**config.mk**
```make
export PLATFORM = asap7
export DESIGN_NAME = io_bus_master
export DESIGN_NICKNAME = d
export VERILOG_FILES = /design/src/rtl/io_bus_master.sv
export SDC_FILE = /design/constraint.sdc
export NUM_CORES = 1
export LEC_CHECK = 0
export BUFFER_PORTS_ARGS = -buffer_cell BUFx2_ASAP7_75t_R
export CORE_ASPECT_RATIO = 1.5
export CORE_UTILIZATION = 60
export CORNER = BC
export CTS_CLUSTER_DIAMETER = 40
export DETAILED_ROUTE_END_ITERATION = 10
export PLACE_DENSITY = 0.9
export SYNTH_ARGS = -nofsm -noshare
export SYNTH_HDL_FRONTEND = slang
export SYNTH_SLANG_ARGS = --single-unit
```
**constraint.sdc**
```tcl
# times in ps, capacitances in fF
create_clock -name clk -period 540 [get_ports clk]
set_clock_uncertainty 15 [all_clocks]
set_input_delay 27 -clock clk [delete_from_list [all_inputs] [get_ports clk]]
set_output_delay 27 -clock clk [all_outputs]
set_load 0.5 [all_outputs]
```
**src/rtl/io_bus_master.sv**
```systemverilog
// Bus initiator for the memory-mapped IO window: a command FIFO feeds a single-transfer FSM.
// Optional write responses are enabled by defining IO_BUS_MASTER_WRITE_RSP_EN.
module io_bus_master #(
  parameter int          FIFO_DEPTH = 4,
  parameter int          RD_LAT     = 1,
  parameter logic [31:0] ADDR_BASE  = 32'h7f50,
  parameter logic [31:0] ADDR_LAST  = 32'h7f60
) (
  input  logic        clk,
  input  logic        reset_n,
  input  logic        cmd_valid,
  output logic        cmd_ready,
  input  logic        cmd_we,
  input  logic [31:0] cmd_addr,
  input  logic [31:0] cmd_wdata,
  input  logic [3:0]  cmd_byteen,
  output logic        rsp_valid,
  input  logic        rsp_ready,
  output logic [31:0] rsp_rdata,
  output logic        rsp_err,
  output logic [31:0] bus_addr,
  output logic [31:0] bus_wdata,
  output logic [3:0]  bus_byteen,
  input  logic [31:0] bus_rdata
);

  localparam int PTR_W = (FIFO_DEPTH < 2) ? 1 : $clog2(FIFO_DEPTH);
  localparam int CNT_W = PTR_W + 1;
  localparam int LAT_W = (RD_LAT < 2) ? 1 : $clog2(RD_LAT);

  typedef struct packed {
    logic        we;
    logic [29:0] word;
    logic [31:0] wdata;
    logic [3:0]  byteen;
  } cmd_t;

  typedef enum logic [1:0] {IDLE, ISSUE, WAIT, RESP} state_t;

  function automatic logic addr_legal(input logic [31:0] a);
    return (a >= ADDR_BASE) && (a <= ADDR_LAST);
  endfunction

  cmd_t             fifo_mem [FIFO_DEPTH];
  logic [PTR_W-1:0] wr_ptr;
  logic [PTR_W-1:0] rd_ptr;
  logic [CNT_W-1:0] count;
  logic             full;
  logic             empty;
  logic             push;
  logic             pop;
  cmd_t             head;
  logic [31:0]      head_addr;
  logic             head_legal;
  logic             head_skip;

  state_t           state;
  logic             we_r;
  logic [LAT_W-1:0] wait_cnt;
  logic             unused_addr_bits;

  assign unused_addr_bits = ^cmd_addr[1:0];

  assign full       = (count == CNT_W'(FIFO_DEPTH));
  assign empty      = (count == '0);
  assign cmd_ready  = !full;
  assign push       = cmd_valid && cmd_ready;
  assign pop        = (state == IDLE) && !empty;
  assign head       = fifo_mem[rd_ptr];
  assign head_addr  = {head.word, 2'b00};
  assign head_legal = addr_legal(head_addr);
  assign head_skip  = !head_legal || (head.we && (head.byteen == 4'b0000));

  // Command FIFO storage (payload only, never reset)
  always_ff @(posedge clk) begin
    if (push) begin
      fifo_mem[wr_ptr] <= '{we: cmd_we, word: cmd_addr[31:2], wdata: cmd_wdata, byteen: cmd_byteen};
    end
  end

  always_ff @(posedge clk or negedge reset_n) begin
    if (!reset_n) begin
      wr_ptr <= '0;
      rd_ptr <= '0;
      count  <= '0;
    end else begin
      if (push) wr_ptr <= wr_ptr + 1'b1;
      if (pop)  rd_ptr <= rd_ptr + 1'b1;
      case ({push, pop})
        2'b10:   count <= count + 1'b1;
        2'b01:   count <= count - 1'b1;
        default: count <= count;
      endcase
    end
  end

  // Transfer FSM: one command in flight, all bus and response outputs registered
  always_ff @(posedge clk or negedge reset_n) begin
    if (!reset_n) begin
      state      <= IDLE;
      we_r       <= 1'b0;
      wait_cnt   <= '0;
      rsp_valid  <= 1'b0;
      rsp_rdata  <= '0;
      rsp_err    <= 1'b0;
      bus_addr   <= '0;
      bus_wdata  <= '0;
      bus_byteen <= '0;
    end else begin
      bus_byteen <= '0;
      case (state)
        IDLE: begin
          if (!empty) begin
            if (head_skip) begin
`ifdef IO_BUS_MASTER_WRITE_RSP_EN
              state     <= RESP;
              rsp_valid <= 1'b1;
              rsp_rdata <= '0;
              rsp_err   <= !head_legal;
`else
              if (!head.we) begin
                state     <= RESP;
                rsp_valid <= 1'b1;
                rsp_rdata <= '0;
                rsp_err   <= 1'b1;
              end
`endif
            end else begin
              state      <= ISSUE;
              we_r       <= head.we;
              bus_addr   <= head_addr;
              bus_wdata  <= head.wdata;
              bus_byteen <= head.we ? head.byteen : 4'b0000;
            end
          end
        end
        ISSUE: begin
          if (we_r) begin
`ifdef IO_BUS_MASTER_WRITE_RSP_EN
            state     <= RESP;
            rsp_valid <= 1'b1;
            rsp_rdata <= '0;
            rsp_err   <= 1'b0;
`else
            state <= IDLE;
`endif
          end else if (RD_LAT == 1) begin
            state     <= RESP;
            rsp_valid <= 1'b1;
            rsp_rdata <= bus_rdata;
            rsp_err   <= 1'b0;
          end else begin
            state    <= WAIT;
            wait_cnt <= LAT_W'(1);
          end
        end
        WAIT: begin
          if (wait_cnt == LAT_W'(RD_LAT - 1)) begin
            state     <= RESP;
            rsp_valid <= 1'b1;
            rsp_rdata <= bus_rdata;
            rsp_err   <= 1'b0;
          end else begin
            wait_cnt <= wait_cnt + 1'b1;
          end
        end
        RESP: begin
          if (rsp_ready) begin
            rsp_valid <= 1'b0;
            state     <= IDLE;
          end
        end
        default: state <= IDLE;
      endcase
    end
  end

endmodule

```
==> Word-level counts from Yosys, hierarchy flattened <==
Memory sizes are Yosys's and may differ from the RTL's.
Index checks and enable logic that the tools add are counted.
{ "op_classes": {"n_mux": 31, "n_addsub": 5, "bitwise": 2, "n_eq_ne": 13, "reduce_logical": 17, "order_cmp": 2} }
{ "ops": {"columns": ["op", "n"], "rows": [
  ["32-bit two-way mux", 5],
  ["32-bit case mux with 3 select lines", 1],
  ["32-bit by 15-bit >= comparator with 1-bit output (second input constant)", 1],
  ["32-bit by 15-bit <= comparator with 1-bit output (second input constant)", 1],
  ["4-bit two-way mux", 4],
  ["2-bit two-way mux", 6],
  ["2-bit inequality test (second input constant)", 6],
  ["6-bit AND reduction", 2],
  ["1-bit two-way mux", 11],
  ["2-bit case mux with 4 select lines", 1],
  ["2-bit == test (second input constant)", 3],
  ["3-bit case mux with 2 select lines", 1],
  ["2-bit by 1-bit adder with 2-bit output (second input constant)", 2],
  ["2-bit by 1-bit == test with 1-bit output (second input constant)", 2],
  ["1-bit logical AND", 4],
  ["4-bit zero test", 1],
  ["1-bit case mux with 4 select lines", 1],
  ["4-bit AND reduction", 1],
  ["3-bit by 1-bit adder with 3-bit output (second input constant)", 1],
  ["3-bit == test (second input constant)", 1],
  ["1-bit zero test", 3],
  ["3-bit zero test", 1],
  ["3-bit inequality test (second input constant)", 1],
  ["1-bit case mux with 3 select lines", 1],
  ["8 further kinds", 9]
]} }
{ "totals": {"ff_bits": 111, "mem_bits_rw": 268, "word_cells": 83, "in_bits": 105, "n_memories": 1, "output_inout_bits": 103} }
{ "memory_table": {"columns": ["name", "words", "width", "rd", "rd_clocked_by_memory_dff", "wr", "line_no", "source"], "rows": [
  ["fifo_mem", 4, 67, 1, 0, 1, "44", "cmd_t fifo_mem [FIFO_DEPTH];"]
]} }

==> Longest topological paths before layout <==
Gate-level depths: netlist of run 1.
An unclocked memory read counts as a cell.
{ "depth": {"ltp_word": 8, "depth_mapped": 11, "mapped_depth_nobuf": 7} }

==> Least setup slack after synthesis of run 1 <==
Ideal clock, no wire load.
{ "synth_path": {"path_type": "register -> register", "startpoint": "register rd_ptr[0]", "endpoint": "register bus_addr[10]", "t_required_ps": 509.9, "stages_incl_launch_ff": 11, "synth_period_minus_slack_ps": 293.2, "slack_ps": 246.8, "n_path_buf": 3, "arrival_ps": 263.1, "setup_ps": 15.1, "cell_sequence": "DFFASRHQNx1 INVx1 BUFx2 OA211x2 OR4x1 OA21x2 OR4x1 BUFx6f OR3x2 BUFx12f NAND2x2"} }
{ "synth_via": {"elab_chain_len": 7, "word_cells_on_any_way": 10, "cone_classes": "2 x order compare; 1 x bitwise; 6 x reduce/logical; 1 x memory"} }
{ "synth_rtl": {"columns": ["element", "line_no", "source"], "rows": [
  ["start, declared", "46", "logic [PTR_W-1:0] rd_ptr;"],
  ["start signal, assigned", "88", "if (pop) rd_ptr <= rd_ptr + 1'b1;"],
  ["memory read 4 x 67 bit *", null, null],
  ["32-bit by 15-bit >= comparator with 1-bit output or 32-bit by 15-bit <= comparator with 1-bit output (tied branches)", "41", "return (a >= ADDR_BASE) && (a <= ADDR_LAST);"],
  ["1-bit logical AND", "41", null],
  ["1-bit zero test", "72", "assign head_skip = !head_legal || (head.we && (head.byteen == 4'b0000));"],
  ["1-bit logical OR", "72", null],
  ["1-bit inverter (no source line)", null, null],
  ["3-bit AND reduction (no source line)", null, null],
  ["end signal, assigned", "131", "bus_addr <= head_addr;"],
  ["end, declared", "21", "output logic [31:0] bus_addr,"]
]} }
Mark *: on every way between the ends. The rest lies on a longest branch, timed or not.
A chain may end at the register's enable or synchronous reset.

==> Worst setup path after layout of run 1 <==
{ "layout_path": {"startpoint": "register rd_ptr[0]", "endpoint": "register rsp_rdata[13]"} }
{ "layout_via": {"elab_chain_len": 7, "word_cells_on_any_way": 11, "cone_classes": "2 x order compare; 2 x eq/ne; 6 x reduce/logical; 1 x memory"} }
{ "layout_rtl": {"columns": ["element", "line_no", "source"], "rows": [
  ["memory read 4 x 67 bit *", null, null],
  ["32-bit by 15-bit >= comparator with 1-bit output or 32-bit by 15-bit <= comparator with 1-bit output (tied branches)", "41", null],
  ["1-bit logical AND", "41", null],
  ["1-bit zero test", "72", null],
  ["1-bit logical OR", "72", null],
  ["2-bit inequality test (no source line)", null, null],
  ["6-bit AND reduction (no source line) *", null, null],
  ["end signal, assigned", "150", "rsp_rdata <= bus_rdata;"],
  ["end signal, assigned", "161", "rsp_rdata <= bus_rdata;"],
  ["end, declared", "19", "output logic [31:0] rsp_rdata,"]
]} }
Marked as above.

==> results by stage, run 1 <==
Critical path:
- The sort of element at the end of the critical path is a flip-flop.
- The most critical setup path has its startpoint at rd_ptr[0].
- The signal on the critical path passes through INVx1, OA211x2, AO21x1, AND5x1, OR4x1, OAI21x1, AO221x1, BUFx2.
- The kind of critical path is reg -> reg.
- The worst setup path is launched from a flip-flop.
- The master of the slowest instance on the critical path is OAI21x1_ASAP7_75t_R.
- The critical path depth is 8.
- The cell depth of the worst flop-to-flop path is 8.
- The count of buffering cells on the critical path with inverters included is 2.
- In this design, the stage delay of the slowest critical-path cell is 76 ps.
- The largest fanout on the critical path is 32.
- The kind of cell adding the most delay to the critical path is compound AO/OA/AOI/OAI gates.
- The launch instance of the worst register-to-register path is rd_ptr[0].
- For the worst setup path, the data required time is roughly 580 ps.
- The critical path arrival is 501 ps.

Global routing:
- The first-pass GRT wire length is 8.92 mm.
- The number of global-route vias before repair came to roughly 18000.
- The maximum number of pins on one net before global-route repair is 108.
- The remaining global-route overflow is 0.
- The all-layer global routing usage is a little over an eighth.

CTS:
- The maximum count of clock buffers along a single path is 3.
- The clock sink count is 378.
- TritonCTS built the clock tree.
- After clock tree synthesis, the setup repair step added 0 buffers.
- The total clock buffers created by CTS is 18.
- Clock-pin slew was measured on the worst setup and hold paths at 19 ps.
- The level count of the clock H-tree is 1.
- The master cell of the clock root buffer is BUFx8_ASAP7_75t_R.
- Clock latency on the worst-skew pair, taken at its later pin, is slightly below 70 ps.

Synth:
- The number of standard cells after synthesis is 1748.
- A synthesized cell averages approximately 0.14 sq um.
- The commonest cells after synthesis are AO21x1_ASAP7_75t_R (292), NOR2x1_ASAP7_75t_R (280), DFFHQNx1_ASAP7_75t_R (268).
- The number of distinct library cells after synthesis is 40.
- Counting flops and latches in the post-synthesis netlist gives 378.
- The area fraction of the dominant cell type after synthesis is 32.5%.
- The netlist area before placement is roughly 240 sq um.
- The flip-flop cell with the highest count after synthesis is DFFHQNx1_ASAP7_75t_R.
- In the synthesized netlist the async set-or-reset flop fraction comes to approximately 29%.
- For this run, the register share of the synthesized area comes to 49.9%.
- The most instantiated library cell after synthesis is AO21x1_ASAP7_75t_R.
- The post-synthesis cell type with the largest combined area is DFFHQNx1_ASAP7_75t_R.
- The number of warning messages in the yosys log is 1.
- Sorting the synthesized cells by area gives the leading types as DFFHQNx1_ASAP7_75t_R (33%), DFFASRHQNx1_ASAP7_75t_R (17%), AO21x1_ASAP7_75t_R (11%).

Placed design:
- Routability-driven placement finished with a final weighted congestion of 0.551.
- Timing analysis after detailed placement gives a worst setup slack of between 100 and 150 ps.
- The HPWL after detailed placement is 2.95 mm.
- The placed instances occupy a cell area of 256 sq um.
- The number of port buffers is 203.
- Including well taps, the total number of placed cells is 2123.

Drt:
- The per-cell via count in the routed design is 7.32.
- The number of remaining DRC errors is 0.
- The routed length per placed instance is 2.23 um.
- The first detailed-routing pass ran for 4 iterations.
- After the first detailed-routing iteration, the DRC count stood at about 700.
- The routed design has between 5 and 6 mm of wire.
- The routed layout has 19200 vias.
- The number of routed nets with antenna violations is 0.

Floorplan:
- The floorplan has 90 rows.
- The area of the die is 486 sq um.
- The floorplan step set the die height to ~27 um.
- The overall die width is 18.3 um.
- The core region is 396 sq um.
- The number of top-level design ports is 208.
- The initial cell density of the core is 60.6%.

Power and ir drop:
- Power spread over the standard cell area amounts to ~17000 nW/um^2.
- The static leakage is around 0.16 uW.
- VDD sags by at most slightly above 9000 uV.

Timing:
- Setup repair after global routing left no endpoint under its margin.
- Timing would allow up to 2.17 GHz.
- The final number of setup-violating endpoints is 0.
- For the pin with the worst max-slew slack, the measured transition is 291 ps.
- The setup TNS after final layout is 0 ps.
- For the finished layout, the period the worst path requires is 461 ps.
- The worst slew slack as a fraction of its limit is 8.93%.
- The max-slew violation count is 0.
- The final hold violation count was 0.
- The share of the clock period used by the worst path is a little under nine tenths.
- After layout, the worst setup slack is approximately 79 ps.

Final layout:
- The final layout net count is 2535.
- The count of non-filler cells in the finished layout is 2621.
- The number of antenna diodes in the final layout is 0.
- The area added between synthesis and finish is 24.1%.
- The fraction of final layout cells sized beyond drive strength 1 is a little under two fifths.
- Once layout is complete, the utilization of the core stands at 75.2%.
- The area of all placed cells without fillers is 298 sq um.

Run status:
- The run finished with clean final reports.

Hold path:
- The path category of the worst min-delay check is in -> async.

Run:
- Across the run, the number of max-cap violations was 0.
==> per-stage QoR <==
stage | hold WS (ps) | total power (uW)
after global routing | -0.105 | 5280
after global placement | 24.7 | 4050
after CTS | -30.6 | 5050
after detailed placement | 24.9 | 4090
after floorplan | -4.90 | 3900
final | 0.184 | 5160
==> worst min-delay path: stages <==
cell and delay, ps:
BUFx2_ASAP7_75t_R 10, BUFx2_ASAP7_75t_R 11, BUFx2_ASAP7_75t_R 57
==> power breakdown <==
group / internal (uW) / switching, uW
clock: 382 / 358
sequential: 1780 / 352
combinational: 1200 / 1090
total: 3360 / 1800
==> logic make-up after synthesis <==
group,Yosys count,synth area share [%]
and+or+nand+nor,528,20.6
xor gates and xnor gates,6,0.401
DFF,378,49.9
AOI/OAI and AO/OA,499,20.9
buffers and inverters,335,8.14
other,2,0.0364
==> cells in the final DEF, fill, tap and decap left out, types with 22 or more instances in the layout <==
cell                       n
BUFx2_ASAP7_75t_R        671
DFFASRHQNx1_ASAP7_75t_R  110
TIEHIx1_ASAP7_75t_R      110
AO221x1_ASAP7_75t_R       28
AND3x1_ASAP7_75t_R        22
NOR2x1_ASAP7_75t_R       280
AND2x2_ASAP7_75t_R        29
AO21x1_ASAP7_75t_R       292
OR5x1_ASAP7_75t_R         44
OA211x2_ASAP7_75t_R       89
DFFHQNx1_ASAP7_75t_R     268
NAND2x1_ASAP7_75t_R       93
AO32x1_ASAP7_75t_R        33
INVx1_ASAP7_75t_R        201
OA21x2_ASAP7_75t_R        41
==> layer usage <==
| layer | GRT usage [%] | vias up | wire length, um |
|---|---|---|---|
| M4 | 2.13 | 229 | 709 |
| M1 | - | 7104 | - |
| M6 | 0 | 0 | 0 |
| M3 | 31.8 | 1763 | 3200 |
| M5 | 3.20 | 2 | 213 |
| M2 | 28.8 | 10100 | 1720 |
| M7 | 0 | - | 0 |
==> flip-flops by register name, indices dropped and copies added (netlist names) <==
name,cells
fifo_mem,268
bus_wdata,32
rsp_rdata,32
bus_addr,30
bus_byteen,4
count,3
rd_ptr,2
state,2
wr_ptr,2
rsp_err,1
rsp_valid,1
we_r,1
==> what timing repair did <==
item,4_1_cts,5_1_grt
gates resized for setup,0,0
endpoints found under the hold margin,360,84
hold buffers,433,34
==> worst paths after layout <==
check	endpoint	slack (ps)
worst min-delay path	bus_wdata[22]	0.2
worst min register to register	bus_addr[13]	25
worst max register to register	rsp_rdata[13]	79
worst max-delay path	rsp_rdata[13]	79
min in group clk	rsp_rdata[31]	3
max in group asynchronous	rsp_rdata[0]	411
==> layout make-up <==
cell class                      instances  area (sq um)
Clock buffer                           27          7.28
Inverter                              202          8.85
Multi-Input combinational cell       1033           101
Timing Repair Buffer                  685          50.3
Sequential cell                       378           120
Tie cell                              112          4.90
Tap cell                              180          5.25
Fill cell                            1449          98.4
Clock inverter                          4         0.321
Note: power is estimated with default switching activity, not from simulation.
==> run 2, diff against run 1 <==
--- a/config.mk
+++ b/config.mk
@@ -7,11 +7,11 @@
 export LEC_CHECK = 0
 export BUFFER_PORTS_ARGS = -buffer_cell BUFx2_ASAP7_75t_R
 export CORE_ASPECT_RATIO = 1.5
-export CORE_UTILIZATION = 60
+export CORE_UTILIZATION = 50
 export CORNER = BC
 export CTS_CLUSTER_DIAMETER = 40
 export DETAILED_ROUTE_END_ITERATION = 10
-export PLACE_DENSITY = 0.9
+export PLACE_DENSITY = 0.78
 export SYNTH_ARGS = -nofsm -noshare
 export SYNTH_HDL_FRONTEND = slang
 export SYNTH_SLANG_ARGS = --single-unit
==> results by stage, run 2 (same netlist as run 1, synthesis figures left out) <==
Floorplan:
- The number of top-level design ports is 208.
- The area of the die is 574 sq um.
- In this run the vertical extent of the chip is 28.8 um.
- In this run the core area contains slightly below 100 standard-cell rows.
- The placeable core area is 476 sq um.
- The initial utilization of the core area, before any placement, comes to 50.4%.
- The overall die width is around 20 um.

CTS:
- The cell sitting at the root of the clock tree is a BUFx8_ASAP7_75t_R.
- The count of instances resized after the clock tree is built is 0.
- The clock latency at the later pin of the worst-skew pair is 69 ps.
- Clock-pin slew was measured on the worst setup and hold paths at between 15 and 20 ps.
- After clock tree synthesis, the setup repair step added 0 buffers.
- The clock sink count is 378.
- The CTS tree is done.
- In this run the number of H-tree levels came out at 1.
- Buffers inserted during clock tree synthesis total 18.
- The clock passes through at most 3 buffers.

Final layout:
- The number of antenna diodes in the final layout is 0.
- In the final layout, the multi-input gates occupy 101 sq um.
- Cells with a size suffix above 1 make up 37.5% of the layout.
- The register with the most flip-flops in the layout has 268 of them.
- After routing the design area is 299 sq um.
- The leading cell type in the layout, fill and taps excluded is BUFx2_ASAP7_75t_R.
- From synthesis to final layout, the design area changed by 24.4%.
- fifo_mem holds more flip-flops than any other register.
- The largest registers in the layout are fifo_mem (268), bus_wdata (32), rsp_rdata (32).
- The number of fillers in the final layout is 2168.
- The library cells used most frequently in the layout, excluding fill and tap cells, are BUFx2_ASAP7_75t_R (674), AO21x1_ASAP7_75t_R (292), NOR2x1_ASAP7_75t_R (280).
- The combined flip-flop and latch cell area is 120 sq um.
- The final layout contains 2538 nets.

Drt:
- The per-cell via count in the routed design is 6.87.
- The routed length per placed instance is 2.01 um.
- The total length of routed wires is 5.32 mm.
- The number of routed nets with antenna violations is 0.
- Before antenna repair, the detailed router went through 4 iterations.
- The via count is 18200.
- The M3 wire length is 2.86 mm.
- For this block, wires on M2 add up to 1.78 mm.
- In this run, the number of DRC markers left after iteration 0 of detailed routing was 449.
- After detailed routing, the M4 layer carries 543 um of wire.
- The highest metal layer carrying signal wires in the routed design is M5.
- In the routed design, unresolved DRC markers number 0.

Critical path:
- The worst setup path is captured at a flip-flop.
- The cell depth of the worst flop-to-flop path is 8.
- The critical path is of the reg -> reg type.
- The worst setup path is launched from a flip-flop.
- The master of the slowest instance on the critical path is OAI21x1_ASAP7_75t_R.
- The signal on the critical path passes through INVx1, OA211x2, AO21x1, AND5x1, OR4x1, OAI21x1, AO221x1, BUFx2.
- The delay of the slowest critical-path stage is 97 ps.
- Across all register-to-register paths, the minimum setup slack is approximately 23 ps.
- The terminus of the critical flop-to-flop path is rsp_rdata[15].
- For the worst setup path, the data required time is 579 ps.
- Along the worst path, the maximum fanout reaches 32.
- The launch instance of the worst register-to-register path is rd_ptr[0].
- At the worst endpoint, the arrival time is 555 ps.

Timing:
- After layout, the minimum clock period comes to 517 ps.
- The max-slew violation count came to 0.
- The final number of setup-violating endpoints is 0.
- At the pin with the least slew margin, the transition time is about 310 ps.
- In the final timing run, aggregate negative setup slack is 0 ps.
- The timing-limited maximum frequency is between 1.5 and 2 GHz.
- The worst slew slack as a fraction of its limit is 3.57%.
- The final hold violation count is 0.
- The share of the clock period used by the worst path is roughly 96%.
- Setup repair after global routing left no endpoint under its margin.

Run:
- The count of max-cap constraint violations is 0.

Placed design:
- After detailed placement, the total cell area comes to 257 sq um.
- The placed wire-length estimate after detailed placement is between 3 and 4 mm.
- Buffers placed on the I/O ports in this run total 203.
- Routability-driven placement finished with a final weighted congestion of 0.547.

Global routing:
- Entering global routing, the biggest net connects between 100 and 150 pins.
- The number of global-route vias before repair is 17000.
- The first-pass GRT wire length is 8.26 mm.
- The total overflow left after global routing is 0.
- In the global route stage, overall resource usage came out at a little over a tenth.

Run status:
- The run finished with clean final reports.

Power and ir drop:
- The static leakage is 0.162 uW.
- The worst-case IR drop observed on VDD is just over 6000 uV.
- Power spread over the standard cell area amounts to 17000 nW/um^2.

Hold path:
- The worst hold path belongs to the class in -> async.
-- run 2: cell types whose count changed in the layout (fill, tap and decap cells not counted), moves of 2 or more --
cell,before,now
INVx5_ASAP7_75t_R,0,2
BUFx3_ASAP7_75t_R,12,10
INVx4_ASAP7_75t_R,2,0
BUFx6f_ASAP7_75t_R,3,6
BUFx2_ASAP7_75t_R,671,674
-- run 2: what timing repair did --
| action | CTS | global route |
|---|---|---|
| setup endpoints to repair | 0 | 0 |
| endpoints found under the hold margin | 348 | 72 |
| hold buffers | 436 | 33 |
-- run 2: final cells by class --
cell class,instances,area share [%]
inverters,202,2.96
clock buffers,26,2.21
well taps,198,1.93
repair buffers,688,17.0
clock inverters,6,0.259
flip-flops and latches,378,40.1
multi-input cells,1033,33.9
tie cells,112,1.64
-- run 2: how the worst max path moves through the flow --
stage          startpoint             to  slack [ps]  cells after the start
5_1_grt         rd_ptr[0]  rsp_rdata[15]          12                      8
6_report        rd_ptr[0]  rsp_rdata[15]          23                      8
3_5_place_dp    rd_ptr[0]  rsp_rdata[24]          54                      7
4_1_cts         rd_ptr[0]  rsp_rdata[24]          38                      8
2_1_floorplan   rd_ptr[0]   bus_addr[10]         247                     10
3_3_place_gp    rd_ptr[0]   rsp_rdata[5]          60                      7
-- run 2: worst max-delay path: cells and delay by family, from the launching register on --
family / cells / cell delay [ps]
buf+inv: 2 / 57
flops: 1 / 83
simple gates: 2 / 103
compound gates: 4 / 216
-- run 2: per-layer routing --
metal	vias to the layer above	GRT usage (%)
M1	7111	-
M2	9732	23.8
M3	1172	24.3
M4	144	1.99
M5	0	2.20
M6	0	0
M7	-	0
-- run 2: report_power, final --
part	switching, uW	leakage (uW)	internal, uW	total, uW
Combinational	1030	0.102	1210	2240
Sequential	350	0.0533	1780	2130
Clock	363	0.00689	347	710
-- run 2: per-stage QoR --
stage	setup WS [ps]	hold WS [ps]	total power (uW)	util, %	instances
finish	23.1	1.19	5080	62.7	2643
global route	12.3	3.16	5230	62.7	2643
CTS	37.9	-27.8	5040	62.2	2610
detailed placement	53.7	24.9	4100	54.0	2142
global placement	59.9	24.6	4070	54.0	2142
floorplan	247	-4.90	3900	-	1858
==> run 3, diff against run 2 <==
--- a/config.mk
+++ b/config.mk
@@ -11,7 +11,7 @@
 export CORNER = BC
 export CTS_CLUSTER_DIAMETER = 40
 export DETAILED_ROUTE_END_ITERATION = 10
-export PLACE_DENSITY = 0.78
+export PLACE_DENSITY = 0.69
 export SYNTH_ARGS = -nofsm -noshare
 export SYNTH_HDL_FRONTEND = slang
 export SYNTH_SLANG_ARGS = --single-unit
==> results by stage, run 3 (same netlist as run 1, synthesis figures left out) <==
CTS:
- The clock reaches the later pin of the worst-skew pair after 69 ps.
- Counting along the longest clock path gives a buffer depth of 3.
- The post-CTS clock slew at the launch and capture registers of the worst setup and hold paths is 20 ps.
- The clock sink count is 378.
- CTS built an H-tree with a depth of 1.
- In this run the post-CTS setup repair buffer count came out at 0.
- TritonCTS built the clock tree.
- Counting the buffers created by CTS gives 19.
- The master cell of the clock root buffer is BUFx8_ASAP7_75t_R.
- Gates resized during post-CTS repair numbered 0.
- The number of hold buffers added after CTS was 436.

Timing:
- The share of the clock period used by the worst path is 89.1%.
- Setup repair after global routing left no endpoint under its margin.
- The setup TNS after final layout is 0 ps.
- The final hold violation count is 0.
- The shortest period the worst path allows is about 480 ps.
- At the pin with the least slew margin, the transition time is approximately 260 ps.
- The max-slew violation count is 0.
- The worst slew slack as a fraction of its limit is 18.5%.
- The final number of setup-violating endpoints is 0.
- Based on the critical path, the design can be clocked at up to 2.08 GHz.

Placed design:
- The placed wire-length estimate after detailed placement is 2.95 mm.
- The congestion estimate from routability-driven global placement came to approximately 0.55.
- The number of port buffers is approximately 200.
- The instance area after placement is 257 sq um.

Run:
- Max-cap violations in this run came to 0.

Floorplan:
- The overall die width is 19.9 um.
- The initial utilization of the core area, before any placement, comes to around 50%.
- The die is 28.8 um tall.
- After floorplanning, the core was divided into between 90 and 100 placement rows.
- In this run the count of I/O pins placed on the die edge is between 200 and 250.
- The placeable core area is 476 sq um.
- The area of the die is 574 sq um.

Drt:
- Summing over every cut layer, the via total after detailed routing is 17900.
- The number of remaining DRC errors is 0.
- In the routed layout, each cell is associated on average with a via count of 6.76.
- The detailed router finished its first iteration with approximately 450 violations.
- The count of nets left with antenna violations once routing finished came out at 0.
- The first detailed-routing pass ran for 4 iterations.
- Dividing the detail-routed wire length by the instance count gives 1.93 um.
- The total length of routed wires is between 5 and 6 mm.

Hold path:
- In this run the most critical hold path is launched from bus_rdata[20].
- The worst hold path passes through 6 cells.
- For hold timing, the worst endpoint is rsp_rdata[20].
- The path class of the tightest hold or removal check is in -> reg.

Final layout:
- Leaving out fill and tap cells, the most frequent cells in the layout are BUFx2_ASAP7_75t_R (677), AO21x1_ASAP7_75t_R (292), NOR2x1_ASAP7_75t_R (280).
- The final layout net count is 2539.
- Summing all non-filler instances in the final layout gives an area of 300 sq um.
- The largest register by flop count is fifo_mem.
- The fraction of final layout cells sized beyond drive strength 1 is 37.5%.
- The leading cell type in the layout, fill and taps excluded is BUFx2_ASAP7_75t_R.
- The number of diodes is 0.
- The largest registers in the layout are fifo_mem (268), bus_wdata (32), rsp_rdata (32).
- The number of flip-flops under the largest register name is roughly 270.
- The area added between synthesis and finish is 24.8%.

Run status:
- The run finished with clean final reports.

Critical path:
- The largest fanout on the critical path is 32.
- For the worst flop-to-flop path, the logic depth is 8.
- The critical path startpoint is rd_ptr[0].
- The critical path arrival is 519 ps.
- The startpoint identified for the worst register-to-register timing path is rd_ptr[0].
- The terminus of the critical flop-to-flop path is rsp_rdata[0].
- In this run the register-to-register setup slack is roughly 59 ps.
- The worst setup path is captured at a flip-flop.
- The kind of start point of the critical path is a flip-flop.
- The required time of the critical path is 578 ps.
- The kind of critical path is reg -> reg.

Power and ir drop:
- The areal power density over the cells is 17100 nW/um^2.
- Summed over all cells, the static leakage comes to 0.163 uW.
- The peak supply drop is 7310 uV.

Global routing:
- The maximum number of pins on one net before global-route repair is 116.
- Global routing used between 10% and 20% of the available tracks across all layers.
- The first global-routing pass estimated 8.16 mm of wire.
- For this run the aggregate overflow at the end of global routing stands at 0.
- The number of global-route vias before repair is 17000.
==> run 3: cell count changes in the layout (fill, tap and decap cells not counted), sizes merged <==
cell	before	now
BUF	714	716
CKINVDC	1	2
INV	207	205
==> run 3: worst max path at each step <==
stage	end	cells after the start
2_1_floorplan	bus_addr[10]	10
4_1_cts	rsp_rdata[5]	8
3_5_place_dp	rsp_rdata[5]	7
6_report	rsp_rdata[0]	8
3_3_place_gp	rsp_rdata[14]	7
5_1_grt	rsp_rdata[0]	8
==> run 3: layout make-up <==
type                            count  area, sq um
Multi-Input combinational cell   1033          101
Sequential cell                   378          120
Clock buffer                       28         7.63
Tie cell                          112         4.90
Tap cell                          198         5.77
Fill cell                        2324          177
Inverter                          202         8.85
Clock inverter                      5        0.933
Timing Repair Buffer              688         50.7
==> run 3: worst max-delay path, stage by stage (launching register included) <==
cell                     delay (ps)
DFFASRHQNx1_ASAP7_75t_R          43
INVx1_ASAP7_75t_R                53
OA211x2_ASAP7_75t_R              57
AO21x1_ASAP7_75t_R               36
AND5x1_ASAP7_75t_R               29
OR4x1_ASAP7_75t_R                65
OAI21x1_ASAP7_75t_R              95
AO221x1_ASAP7_75t_R              39
BUFx2_ASAP7_75t_R                14
==> run 3: metrics by stage <==
stage                     power, uW  cells  hold WS [ps]  setup WS [ps]  util [%]
after floorplan                3900   1858         -4.90            247         -
after global placement         4060   2140          24.7           90.3      53.9
after detailed placement       4090   2140          24.9           86.6      53.9
after CTS                      5090   2609         -31.7           72.3      62.4
after global routing           5290   2644          2.16           51.2      62.9
final                          5120   2644          3.70           59.0      62.9
==> run 3: layer usage <==
layer / vias up / routed length [um] / track usage, %
M1: 7113 / - / -
M2: 9650 / 1870 / 24.0
M3: 1000 / 2630 / 23.4
M4: 120 / 490 / 2.09
M5: 0 / 117 / 2.03
M6: 0 / 0 / 0
M7: - / 0 / 0
==> run 3: power by group <==
group          switching [uW]  leakage (uW)  internal, uW  total (uW)
clock                     366       0.00796           406         771
sequential                330        0.0533          1780        2110
combinational            1030         0.102          1200        2240
